### config.mk
export PLATFORM = ihp-sg13g2
export DESIGN_NAME = bsg_alu_accum
export DESIGN_NICKNAME = d
export VERILOG_FILES = /design/src/rtl/bsg_alu_accum.sv
export SDC_FILE = /design/constraint.sdc
export NUM_CORES = 1
export LEC_CHECK = 0
export ABC_CLOCK_PERIOD_IN_PS = 2000
export BUFFER_PORTS_ARGS = -buffer_cell sg13g2_buf_4
export CORE_AREA = 24 24 87 90
export CTS_CLUSTER_SIZE = 4
export DETAILED_ROUTE_END_ITERATION = 16
export DIE_AREA = 0 0 111 114
export GPL_TIMING_DRIVEN = 0
export PLACE_DENSITY = 0.6
export SYNTH_ARGS = -nofsm -noshare
export SYNTH_HDL_FRONTEND = slang
export SYNTH_SLANG_ARGS = --single-unit
### constraint.sdc
create_clock -name clk_i -period 2 [get_ports clk_i]
set_clock_uncertainty 0.15 [all_clocks]
set_input_delay 0.1 -clock clk_i [delete_from_list [all_inputs] [get_ports clk_i]]
set_output_delay 0.1 -clock clk_i [all_outputs]
set_load 0.02 [all_outputs]
### src/rtl/bsg_alu_accum.sv
// ---------------------------------------------------------------------------
// bsg_alu_accum
//
// Command-side initiator for an external 4-op combinational ALU (bsg_alu).
// It accepts one packet of operand beats on a valid/ready interface and
// loads the first beat into the accumulator. Every later beat drives the ALU
// with (accumulator, operand, op), and the ALU result is folded back into the
// accumulator. After the last beat the final value is held on a valid/yumi
// output until the consumer takes it.
//
// Optional feature: define BSG_ALU_ACCUM_COUNT_EN to add count_o, a
// saturating count of the beats accepted in the current or held packet.
//
// Parameters:
//   width_p        operand / accumulator / ALU data width (>= 1)
//   count_width_p  beat counter width (only used with BSG_ALU_ACCUM_COUNT_EN)
//
// Ports:
//   clk_i          clock
//   reset_i        asynchronous active-high reset
//   v_i            operand beat valid
//   op_i           ALU op for this beat: 00 AND, 01 XOR, 10 NAND, 11 ADD
//   operand_i      operand data
//   last_i         beat is the last of its packet
//   ready_o        block accepts a beat this cycle
//   alu_control_o  ALU control, passes op_i straight through
//   alu_a_o        ALU a operand, the accumulator register
//   alu_b_o        ALU b operand, passes operand_i straight through
//   alu_res_i      ALU result, returned combinationally in the same cycle
//   v_o            final result valid
//   data_o         final result (the accumulator)
//   count_o        beats in the packet, saturating (optional)
//   yumi_i         consumer takes the result; only meaningful while v_o=1
// ---------------------------------------------------------------------------
module bsg_alu_accum #(
  parameter int width_p       = 8,
  parameter int count_width_p = 8
) (
  input  logic               clk_i,
  input  logic               reset_i,
  input  logic               v_i,
  input  logic [1:0]         op_i,
  input  logic [width_p-1:0] operand_i,
  input  logic               last_i,
  output logic               ready_o,
  output logic [1:0]         alu_control_o,
  output logic [width_p-1:0] alu_a_o,
  output logic [width_p-1:0] alu_b_o,
  input  logic [width_p-1:0] alu_res_i,
  output logic               v_o,
  output logic [width_p-1:0] data_o,
`ifdef BSG_ALU_ACCUM_COUNT_EN
  output logic [count_width_p-1:0] count_o,
`endif
  input  logic               yumi_i
);

  localparam logic [1:0] STATE_IDLE  = 2'd0;
  localparam logic [1:0] STATE_ACCUM = 2'd1;
  localparam logic [1:0] STATE_DONE  = 2'd2;

  logic [1:0]         state_r, state_n;
  logic [width_p-1:0] acc_r, acc_n;
  logic               accept;

  // The ALU sits outside this block; we only route operands to it. Its
  // outputs are meaningful only during an accepted ACCUM beat.
  assign alu_control_o = op_i;
  assign alu_a_o       = acc_r;
  assign alu_b_o       = operand_i;

  // Input is open in IDLE and ACCUM. DONE closes it so a pending result
  // cannot be overwritten before the consumer has taken it.
  assign ready_o = (state_r == STATE_IDLE) || (state_r == STATE_ACCUM);
  assign v_o     = (state_r == STATE_DONE);
  assign data_o  = acc_r;
  assign accept  = v_i & ready_o;

  // Next-state and accumulator update. The first beat of a packet loads the
  // operand directly (its op is meaningless). Later beats take the external
  // ALU result. yumi leaves DONE with no bypass, so a new packet can start
  // no earlier than the following cycle.
  always_comb begin
    state_n = state_r;
    acc_n   = acc_r;
    case (state_r)
      STATE_IDLE: begin
        if (accept) begin
          acc_n   = operand_i;
          state_n = last_i ? STATE_DONE : STATE_ACCUM;
        end
      end
      STATE_ACCUM: begin
        if (accept) begin
          acc_n   = alu_res_i;
          state_n = last_i ? STATE_DONE : STATE_ACCUM;
        end
      end
      STATE_DONE: begin
        if (yumi_i) begin
          state_n = STATE_IDLE;
        end
      end
      default: begin
        state_n = STATE_IDLE;
      end
    endcase
  end

  always_ff @(posedge clk_i or posedge reset_i) begin
    if (reset_i) begin
      state_r <= STATE_IDLE;
      acc_r   <= '0;
    end else begin
      state_r <= state_n;
      acc_r   <= acc_n;
    end
  end

`ifdef BSG_ALU_ACCUM_COUNT_EN
  localparam logic [count_width_p-1:0] count_max_lp = '1;

  logic [count_width_p-1:0] count_r;

  // The first beat restarts the count at 1. Later beats increment up to the
  // counter's ceiling and then stick there. The count clears when the result
  // is taken, so it always describes the current or held packet.
  always_ff @(posedge clk_i or posedge reset_i) begin
    if (reset_i) begin
      count_r <= '0;
    end else if (accept) begin
      if (state_r == STATE_IDLE) begin
        count_r <= count_width_p'(1);
      end else if (count_r != count_max_lp) begin
        count_r <= count_r + count_width_p'(1);
      end
    end else if (v_o && yumi_i) begin
      count_r <= '0;
    end
  end

  assign count_o = count_r;
`else
  // Without the counter, count_width_p has no effect on the logic. It is
  // still referenced here so that an illegal value appears as a named scope
  // in the elaborated hierarchy.
  if (count_width_p < 1) begin : g_count_width_invalid
  end
`endif

endmodule
==> summary.txt, run 1 <==
Setup path
  • FF-to-FF Start: state_r[0]$_DFFE_PP0P_
  • CP max FO: 8
  • Crit end category: flop
  • R2R depth: 5
  • Critical path type: flop to flop
  • Reg2reg setup slack: 0.66 ns
  • Crit path DAT: 1.24 ns
  • Critical Path RT: 1.90 ns
  • RR Endpoint: state_r[1]$_DFFE_PP0P_
  • CP Launch Type: flop

Logic synthesis
  • Post-synth top area cell: dfrbpq_1
  • Flops & latches, synth: 10
  • Synth warn: 1
  • Main combinational cell family by area after synthesis: multiplexers
  • Distinct cells, synth: 11
  • Largest cells by area after synthesis: dfrbpq_1 (46%), mux2_1 (27%), buf_1 (12%), buf_16 (4.3%), nand2b_1 (2.6%)
  • Synthesized area: 1070 µm²
  • Post-synth top area share: 0.459
  • Syn nets: 79
  • Xor/xnor share of the synthesized area: 0
  • Mux cell area share after synthesis: 0.272
  • Post-synthesis cell count: 56
  • Post-synthesis compound-gate area fraction: 0.0170
  • Simple-gate share of the synthesized area: 0.0493
  • Syn_area_per_cell: 19.1 µm²
  • Sequential-to-total area share from yosys stat: 0.459

Finish
  • Filler Cell Count: 222
  • Final nets: 137
  • Proportion of layout cells with a drive suffix above 1: 0.482
  • Syn-to-layout area delta: 73.8%
  • Finished Core Util: 0.488
  • Fin area: 1850 µm²
  • Ant diodes: 0
  • Commonest non-fill, non-tap cell in the layout: buf_4
  • Highest-count cells in the layout ignoring fill and taps: buf_4 (48), buf_1 (20), mux2_1 (16)

Power and ir drop
  • Power share of the clock group: 0.103
  • Peak supply drop: 0.00516 V
  • Leak pwr: 0.140 µW
  • PD cells: 363 nW/µm²
  • Switching Share: 0.244
  • Comb power frac: 0.397
  • Switching pwr: 164 µW
  • Reg power frac: 0.499
  • P_int: 508 µW

Placed design
  • PortBufs: 48
  • Post-DP Area: 1780 µm²
  • Dpl hpwl: 2670 µm
  • Pre-CTS setup slack: 0.897 ns
  • GPL Wtd Cong: 0.584

Routing
  • First DRT Iteration DRCs: 42
  • Via count: 525
  • DR vias/cell: 4.69
  • Drt first pass iters: 4
  • Routed WL per cell: 26.8 µm
  • Antenna-violating nets left: 0
  • Routed wire length: 3000 µm
  • DRC viols: 0

Floorplanning
  • Die area: 12700 µm²
  • Core area: 3800 µm²
  • Initial core utilization: 0.281
  • Cell Rows: 16
  • I/O Pins: 51
  • Die width: 111 µm
  • # Taps: 0
  • Die Span Y: 114 µm

Clock network
  • CTS buffer count: 3
  • Clock tree root buffer cell: buf_2
  • Worst-Skew Late Latency: 0.16 ns
  • Cts repair resizes: 0
  • Clk pin slew, worst setup/hold paths: 0.05 ns
  • CTS tree: done
  • Sink Count: 10
  • Clock H-tree levels: 1
  • Clk buf depth: 2

STA
  • Max-fanout violation count: 0
  • RSZ-0062 raised after global routing: false
  • Final hold viol count: 0
  • Min Tclk post-route: 1.34 ns
  • Setup-failing EPs final: 0
  • Worst-Margin Slew: 0.232 ns
  • Slew headroom: 0.908
  • Final Worst Setup Slack: 0.656 ns
  • Max Transition Viols Final: 0
  • Setup TNS: 0 ns
  • F_max: 0.744 GHz
  • Period utilization: 0.672

Hold path
  • Hold endpoint: state_r[0]$_DFFE_PP0P_
  • Worst Hold Depth: 3
  • Hold_sp: last_i
  • HP Class: primary input to flop

Run status
  • Outcome: completed

Global routing
  • Initial antenna violation count: 0
  • Number of global-route vias before repair: 596
  • Total grt overflow: 0
  • All-Layer GR Usage: 0.0344
  • Pin count of the biggest net entering global routing: 9
  • First-pass GRT wire length: 4320 µm

Flow run
  • Max-cap violation count: 0
==> how the worst max path moves through the flow <==
stage	start	end	slack, ns	cells past startpoint
detailed placement	state_r[0]$_DFFE_PP0P_	alu_a_o[4]$_DFFE_PP0P_	0.90	4
CTS	state_r[0]$_DFFE_PP0P_	state_r[1]$_DFFE_PP0P_	0.65	5
floorplan	state_r[0]$_DFFE_PP0P_	alu_a_o[0]$_DFFE_PP0P_	1.19	3
finish	state_r[0]$_DFFE_PP0P_	state_r[1]$_DFFE_PP0P_	0.66	5
global route	state_r[0]$_DFFE_PP0P_	state_r[1]$_DFFE_PP0P_	0.60	5
global placement	state_r[0]$_DFFE_PP0P_	alu_a_o[3]$_DFFE_PP0P_	1.16	3
==> per-stage QoR <==
stage,hold WS [ns],total power (µW),cells
finish,0.00161,672,112
global route,0.00510,706,112
CTS,0.00174,681,112
global placement,0.109,606,104
detailed placement,0.108,608,106
floorplan,0.0314,465,56
==> registers in the layout, summed over array words and instances, names as in the netlist <==
register and count:
alu_a_o 8, state_r 2
==> power by group through the flow <==
stage	logic, µW	registers, µW	clock network [µW]
floorplan	110	355	0
detailed placement	268	340	0
global placement	267	339	0
finish	267	336	69.5
global route	286	340	79.4
CTS	274	336	70.4
==> worst max-delay path, cell delays in order, from the launching register on <==
cell and delay (ns):
dfrbpq_1 0.22, buf_16 0.09, buf_1 0.21, nand2b_1 0.14
o21ai_1 0.06, dlygate4sd3_1 0.37
==> layer usage <==
| metal | part of all wire | up-vias | routed length (µm) | track usage |
|---|---|---|---|---|
| Metal1 | - | 288 | - | - |
| Metal2 | 0.43 | 237 | 1300 | 0.0683 |
| Metal3 | 0.57 | 0 | 1700 | 0.0688 |
| Metal4 | 0 | 0 | 0 | 0 |
| Metal5 | 0 | - | 0 | 0 |
==> cell type report <==
| cell class | count | area [µm²] | area share |
|---|---|---|---|
| Timing Repair Buffer | 53 | 760 | 0.410 |
| Multi-Input combinational cell | 23 | 361 | 0.195 |
| Sequential cell | 10 | 490 | 0.264 |
| Inverter | 3 | 16.3 | 0.00881 |
| Clock buffer | 3 | 27.2 | 0.0147 |
| Buffer | 20 | 200 | 0.108 |
==> synth_stat cells <==
| cell type | n |
|---|---|
| a21oi_1 | 1 |
| buf_16 | 1 |
| nand2b_1 | 3 |
| nor2b_2 | 1 |
| inv_1 | 3 |
| buf_1 | 18 |
| nand3b_1 | 1 |
| o21ai_1 | 1 |
| mux2_1 | 16 |
| buf_8 | 1 |
| dfrbpq_1 | 10 |
==> cells by family after synthesis <==
logic type	Yosys count
buf+inv	23
mux	16
flops	10
compound gates	2
simple gates	5
==> timing repair <==
item,CTS,global route
hold buffers,3,0
endpoints found under the hold margin,2,0
setup buffers,0,0
No activity file was read; power rests on OpenSTA's default activity.
==> run 2, diff against run 1 <==
- ABC_CLOCK_PERIOD_IN_PS: 2000 -> 1300
- clock period: 2 -> 1.3 ns (I/O delays scaled with it)
==> run 2 against run 1 <==
Against the previous run:
- power rose by 54%
- sequential power rose by 54%
- highest routed layer is now Metal4
- clock power rose by 54%
- wire length rose by 0.87%
- global-route usage barely moved
- critical path depth did not move
- design area rose by 1.8%
- setup slack got worse by 0.50 ns
- combinational power rose by 55%
- count of clock-buffer cells in the layout did not move
- hold slack improved by 0.034 ns
==> summary.txt, run 2 (synthesized netlist as in run 1, its figures left out) <==
Run status
  • Outcome: completed

Routing
  • DR vias/cell: 4.64
  • First DRT Iteration DRCs: 37
  • Antenna-violating nets left: 0
  • DRC viols: 0
  • Via count: 529
  • Routed WL per cell: 26.6 µm
  • Drt first pass iters: 4
  • Routed wire length: 3030 µm

Clock network
  • CTS buffer count: 3
  • Clock H-tree levels: 1
  • Clk pin slew, worst setup/hold paths: 0.06 ns
  • Cts repair resizes: 0
  • Clk buf depth: 2
  • CTS tree: done
  • Sink Count: 10
  • Clock tree root buffer cell: buf_2
  • Worst-Skew Late Latency: 0.16 ns

STA
  • Final hold viol count: 0
  • Min Tclk post-route: 1.14 ns
  • Worst-Margin Slew: 0.232 ns
  • Max-fanout violation count: 0
  • Setup TNS: 0 ns
  • F_max: 0.874 GHz
  • WHS: 0.0358 ns
  • Slew headroom: 0.907
  • Period utilization: 0.880
  • Max Transition Viols Final: 0
  • RSZ-0062 raised after global routing: false
  • Setup-failing EPs final: 0

Hold path
  • Worst Hold Depth: 3
  • HP Class: primary input to flop

Finish
  • Filler Cell Count: 223
  • Proportion of layout cells with a drive suffix above 1: 0.474
  • Highest-count cells in the layout ignoring fill and taps: buf_4 (48), buf_1 (20), mux2_1 (16)
  • Largest register FFs: 8
  • Ant diodes: 0
  • Multi-input combinational cell area: 361 µm²
  • Commonest non-fill, non-tap cell in the layout: buf_4
  • Non-Filler Instances: 114
  • Syn-to-layout area delta: 76.9%
  • Final nets: 139
  • Sequential standard cell area: 490 µm²

Global routing
  • Initial antenna violation count: 0
  • All-Layer GR Usage: 0.0343
  • Pin count of the biggest net entering global routing: 9
  • Number of global-route vias before repair: 595
  • Total grt overflow: 0
  • First-pass GRT wire length: 4300 µm

Placed design
  • Dpl hpwl: 2670 µm
  • PortBufs: 48
  • GPL Wtd Cong: 0.584
  • Placed Cells: 106

Power and ir drop
  • Switching pwr: 254 µW
  • Reg power frac: 0.498
  • Power share of the clock group: 0.104
  • Switching Share: 0.245
  • Peak supply drop: 0.00606 V
  • Leak pwr: 0.138 µW
  • PD cells: 549 nW/µm²
  • Comb power frac: 0.398
  • P_int: 783 µW

Setup path
  • Critical path type: flop to output port
  • CP max FO: 8
  • CP Launch Type: flop
  • Crit end category: output port
  • Critical Path RT: 1.09 ns
  • R2R depth: 4
  • Crit path DAT: 0.93 ns

Floorplanning
  • Die width: 111 µm
  • Core area: 3800 µm²
  • # Taps: 0
  • Cell Rows: 16
  • Initial core utilization: 0.281
  • I/O Pins: 51
  • Die Span Y: 114 µm
  • Die area: 12700 µm²

Flow run
  • Max-cap violation count: 0
-- run 2: cell type report --
cell class	instances	share of cell area
Sequential cell	10	0.260
Inverter	3	0.00865
Timing Repair Buffer	55	0.420
Multi-Input combinational cell	23	0.191
Buffer	20	0.106
Clock buffer	3	0.0144
-- run 2: timing repair --
action	CTS	global route
setup buffers	0	0
hold endpoints to repair	2	2
hold buffers	4	1
-- run 2: power groups by stage --
stage	registers, µW	logic [µW]	clock network [µW]
after floorplan	546	169	0
after global placement	522	411	0
after detailed placement	523	412	0
after CTS	518	421	108
after global routing	524	442	122
final	516	413	107
-- run 2: final timing paths --
check | startpoint | endpoint | slack [ns]
max in group asynchronous | reset_i | alu_a_o[3]$_DFFE_PP0P_ | 0.33
min | alu_res_i[1] | alu_a_o[1]$_DFFE_PP0P_ | 0.04
max reg2reg | state_r[0]$_DFFE_PP0P_ | alu_a_o[0]$_DFFE_PP0P_ | 0.19
min in group asynchronous | reset_i | state_r[1]$_DFFE_PP0P_ | 0.39
min reg2reg | state_r[1]$_DFFE_PP0P_ | state_r[0]$_DFFE_PP0P_ | 0.17
max | state_r[0]$_DFFE_PP0P_ | v_o | 0.16
-- run 2: metrics by stage --
step / instance area (µm²) / power, µW / util / setup WS (ns)
finish: 1890 / 1040 / 0.496 / 0.155
global route: 1890 / 1090 / 0.496 / 0.0703
CTS: 1870 / 1050 / 0.492 / 0.146
detailed placement: 1780 / 936 / 0.468 / 0.197
global placement: 1760 / 933 / 0.464 / 0.460
floorplan: 1070 / 716 / - / 0.486
-- run 2: metal layers --
metal | vias up | wire (µm) | GRT usage
Metal5 | - | 0 | 0
Metal4 | 0 | 2 | 0
Metal3 | 2 | 1700 | 0.0685
Metal2 | 235 | 1330 | 0.0683
Metal1 | 292 | - | -
-- run 2: worst max-delay path, cell delays in order (launching register included) --
cell and delay, ns:
dfrbpq_1 0.22, buf_16 0.09, buf_1 0.21, nand2b_1 0.14, inv_1 0.04, buf_4 0.08
==> run 3, diff against run 2 <==
==> constraint.sdc (replaced) <==
create_clock -name clk_i -period 1.3 [get_ports clk_i]
set_clock_uncertainty 0.15 [all_clocks]
set_input_delay 0.26 -clock clk_i [delete_from_list [all_inputs] [get_ports clk_i]]
set_output_delay 0.26 -clock clk_i [all_outputs]
set_load 0.02 [all_outputs]
==> run 3 against run 2 <==
Against the previous run:
- critical path depth is the same
- maximum frequency shrank 5.2%
- cell count shrank 4.4%
- design area shrank 3.9%
- sequential share of layout area grew 1.1 points
- setup slack lost 0.063 ns
- hold slack gained 0.063 ns
- register-to-register slack gained 0.13 ns
- sequential cell count is the same
- global-route usage is essentially flat
- wire length shrank 0.13%
- highest routed layer is now Metal3
==> summary.txt, run 3 (synthesized netlist as in run 1, its figures left out) <==
STA
  • Max Transition Viols Final: 0
  • RSZ-0062 raised after global routing: false
  • WHS: 0.0984 ns
  • Slew headroom: 0.913
  • Max-fanout violation count: 0
  • Period utilization: 0.929
  • Setup TNS: 0 ns
  • F_max: 0.828 GHz
  • Worst-Margin Slew: 0.219 ns
  • Final hold viol count: 0
  • Min Tclk post-route: 1.21 ns
  • Setup-failing EPs final: 0

Floorplanning
  • Initial core utilization: 0.281
  • # Taps: 0
  • Core area: 3800 µm²
  • Die Span Y: 114 µm
  • Cell Rows: 16
  • Die area: 12700 µm²
  • Die width: 111 µm
  • I/O Pins: 51

Global routing
  • First-pass GRT wire length: 4320 µm
  • Total grt overflow: 0
  • Metal2 GRT Util: 0.0683
  • Pin count of the biggest net entering global routing: 9
  • All-Layer GR Usage: 0.0345
  • Global routing usage on Metal3: 0.0691
  • GR Layer Usage Metal4: 0
  • Initial antenna violation count: 0
  • GRT busiest layer: Metal3
  • Number of global-route vias before repair: 586

Routing
  • Antenna-violating nets left: 0
  • Via count: 511
  • Metal3 wire len: 1710 µm
  • Wl on Metal2: 1310 µm
  • DRC viols: 0
  • Detail Route Metal4 WL: 0 µm
  • First DRT Iteration DRCs: 44
  • Routed WL per cell: 27.8 µm
  • Routed wire length: 3030 µm
  • Drt first pass iters: 4
  • DR vias/cell: 4.69

Power and ir drop
  • Total power: 1030 µW
  • Peak supply drop: 0.00399 V
  • Leak pwr: 0.141 µW
  • PD cells: 569 nW/µm²

Hold path
  • Worst Hold Depth: 2
  • HP Class: primary input to flop

Clock network
  • Sink Count: 10
  • Clk buf depth: 2
  • Worst-Skew Late Latency: 0.16 ns
  • Setup bufs post-CTS: 0
  • Clock tree root buffer cell: buf_2
  • CTS tree: done
  • CTS buffer count: 3
  • CTS Hold Bufs: 0
  • Clock H-tree levels: 1
  • Clk pin slew, worst setup/hold paths: 0.05 ns

Setup path
  • Crit end category: output port
  • Critical Path RT: 0.89 ns
  • CP peak stage delay: 0.21 ns
  • CP max FO: 8
  • CP most frequent cell: buf_4
  • R2R depth: 4
  • Critical-path top delay cell: dfrbpq_1
  • CP delay by family, top: buffers and inverters
  • Critical path type: flop to output port
  • Cell Chain, Critical Path: buf_16 > buf_4 > nand2b_1 > inv_1 > buf_4
  • Buf/Inv on CP: 4
  • Crit path DAT: 0.80 ns
  • CP Depth: 5
  • CP Launch Type: flop
  • Reg2reg setup slack: 0.32 ns

Placed design
  • GPL Wtd Cong: 0.584
  • Dpl hpwl: 2670 µm
  • Post-DP Area: 1780 µm²
  • PortBufs: 48

Finish
  • Largest register FFs: 8
  • Syn-to-layout area delta: 69.9%
  • Fin area: 1810 µm²
  • Ant diodes: 0
  • Highest-count cells in the layout ignoring fill and taps: buf_4 (49), buf_1 (19), mux2_1 (16)
  • Final nets: 134
  • Proportion of layout cells with a drive suffix above 1: 0.505
  • Commonest non-fill, non-tap cell in the layout: buf_4

Run status
  • Outcome: completed

Flow run
  • Max-cap violation count: 0
run 3: changes by cell type in the layout (fill, tap and decap cells not counted), sizes merged:
cell / delta
dlygate4sd3: -5
run 3: layout make-up:
| cell class | count | area (µm²) |
|---|---|---|
| fill | 227 | 1990 |
| clock buffer | 3 | 27.2 |
| sequential | 10 | 490 |
| inverter | 3 | 16.3 |
| timing repair buffer | 50 | 719 |
| multi-input combinational | 23 | 361 |
| buffer | 20 | 200 |
run 3: worst reg2reg max path, delay by kind of cell, from the launching register on:
family | cells | stage delay [ns]
multiplexers | 2 | 0.29
flip-flops | 1 | 0.22
buffers and inverters | 2 | 0.21
run 3: worst paths after layout:
path,start,end
worst max-delay path,state_r[0]$_DFFE_PP0P_,v_o
worst min-delay path,yumi_i,state_r[1]$_DFFE_PP0P_
worst max register to register,state_r[0]$_DFFE_PP0P_,alu_a_o[0]$_DFFE_PP0P_
worst min register to register,state_r[1]$_DFFE_PP0P_,state_r[0]$_DFFE_PP0P_
max in group asynchronous,reset_i,alu_a_o[0]$_DFFE_PP0P_
min in group asynchronous,reset_i,state_r[1]$_DFFE_PP0P_
run 3: metrics by stage:
| step | setup WS [ns] | utilization | cells |
|---|---|---|---|
| floorplan | 0.436 | - | 56 |
| global placement | 0.324 | 0.464 | 104 |
| detailed placement | 0.133 | 0.468 | 106 |
| CTS | 0.0379 | 0.475 | 109 |
| global route | 0.0237 | 0.477 | 109 |
| finish | 0.0921 | 0.477 | 109 |
run 3: repair_timing:
item	CTS	global route
pin swaps	0	0
gates resized for setup	1	1
endpoints found under the setup margin	1	1
run 3: where the power goes:
group,switching [µW],internal [µW]
Combinational,162,244
Clock,61.9,45.9
Sequential,29.5,487
run 3: metal layers:
layer	vias up	share of wire
Metal5	-	0
Metal4	0	0
Metal3	0	0.57
Metal2	229	0.43
Metal1	282	-
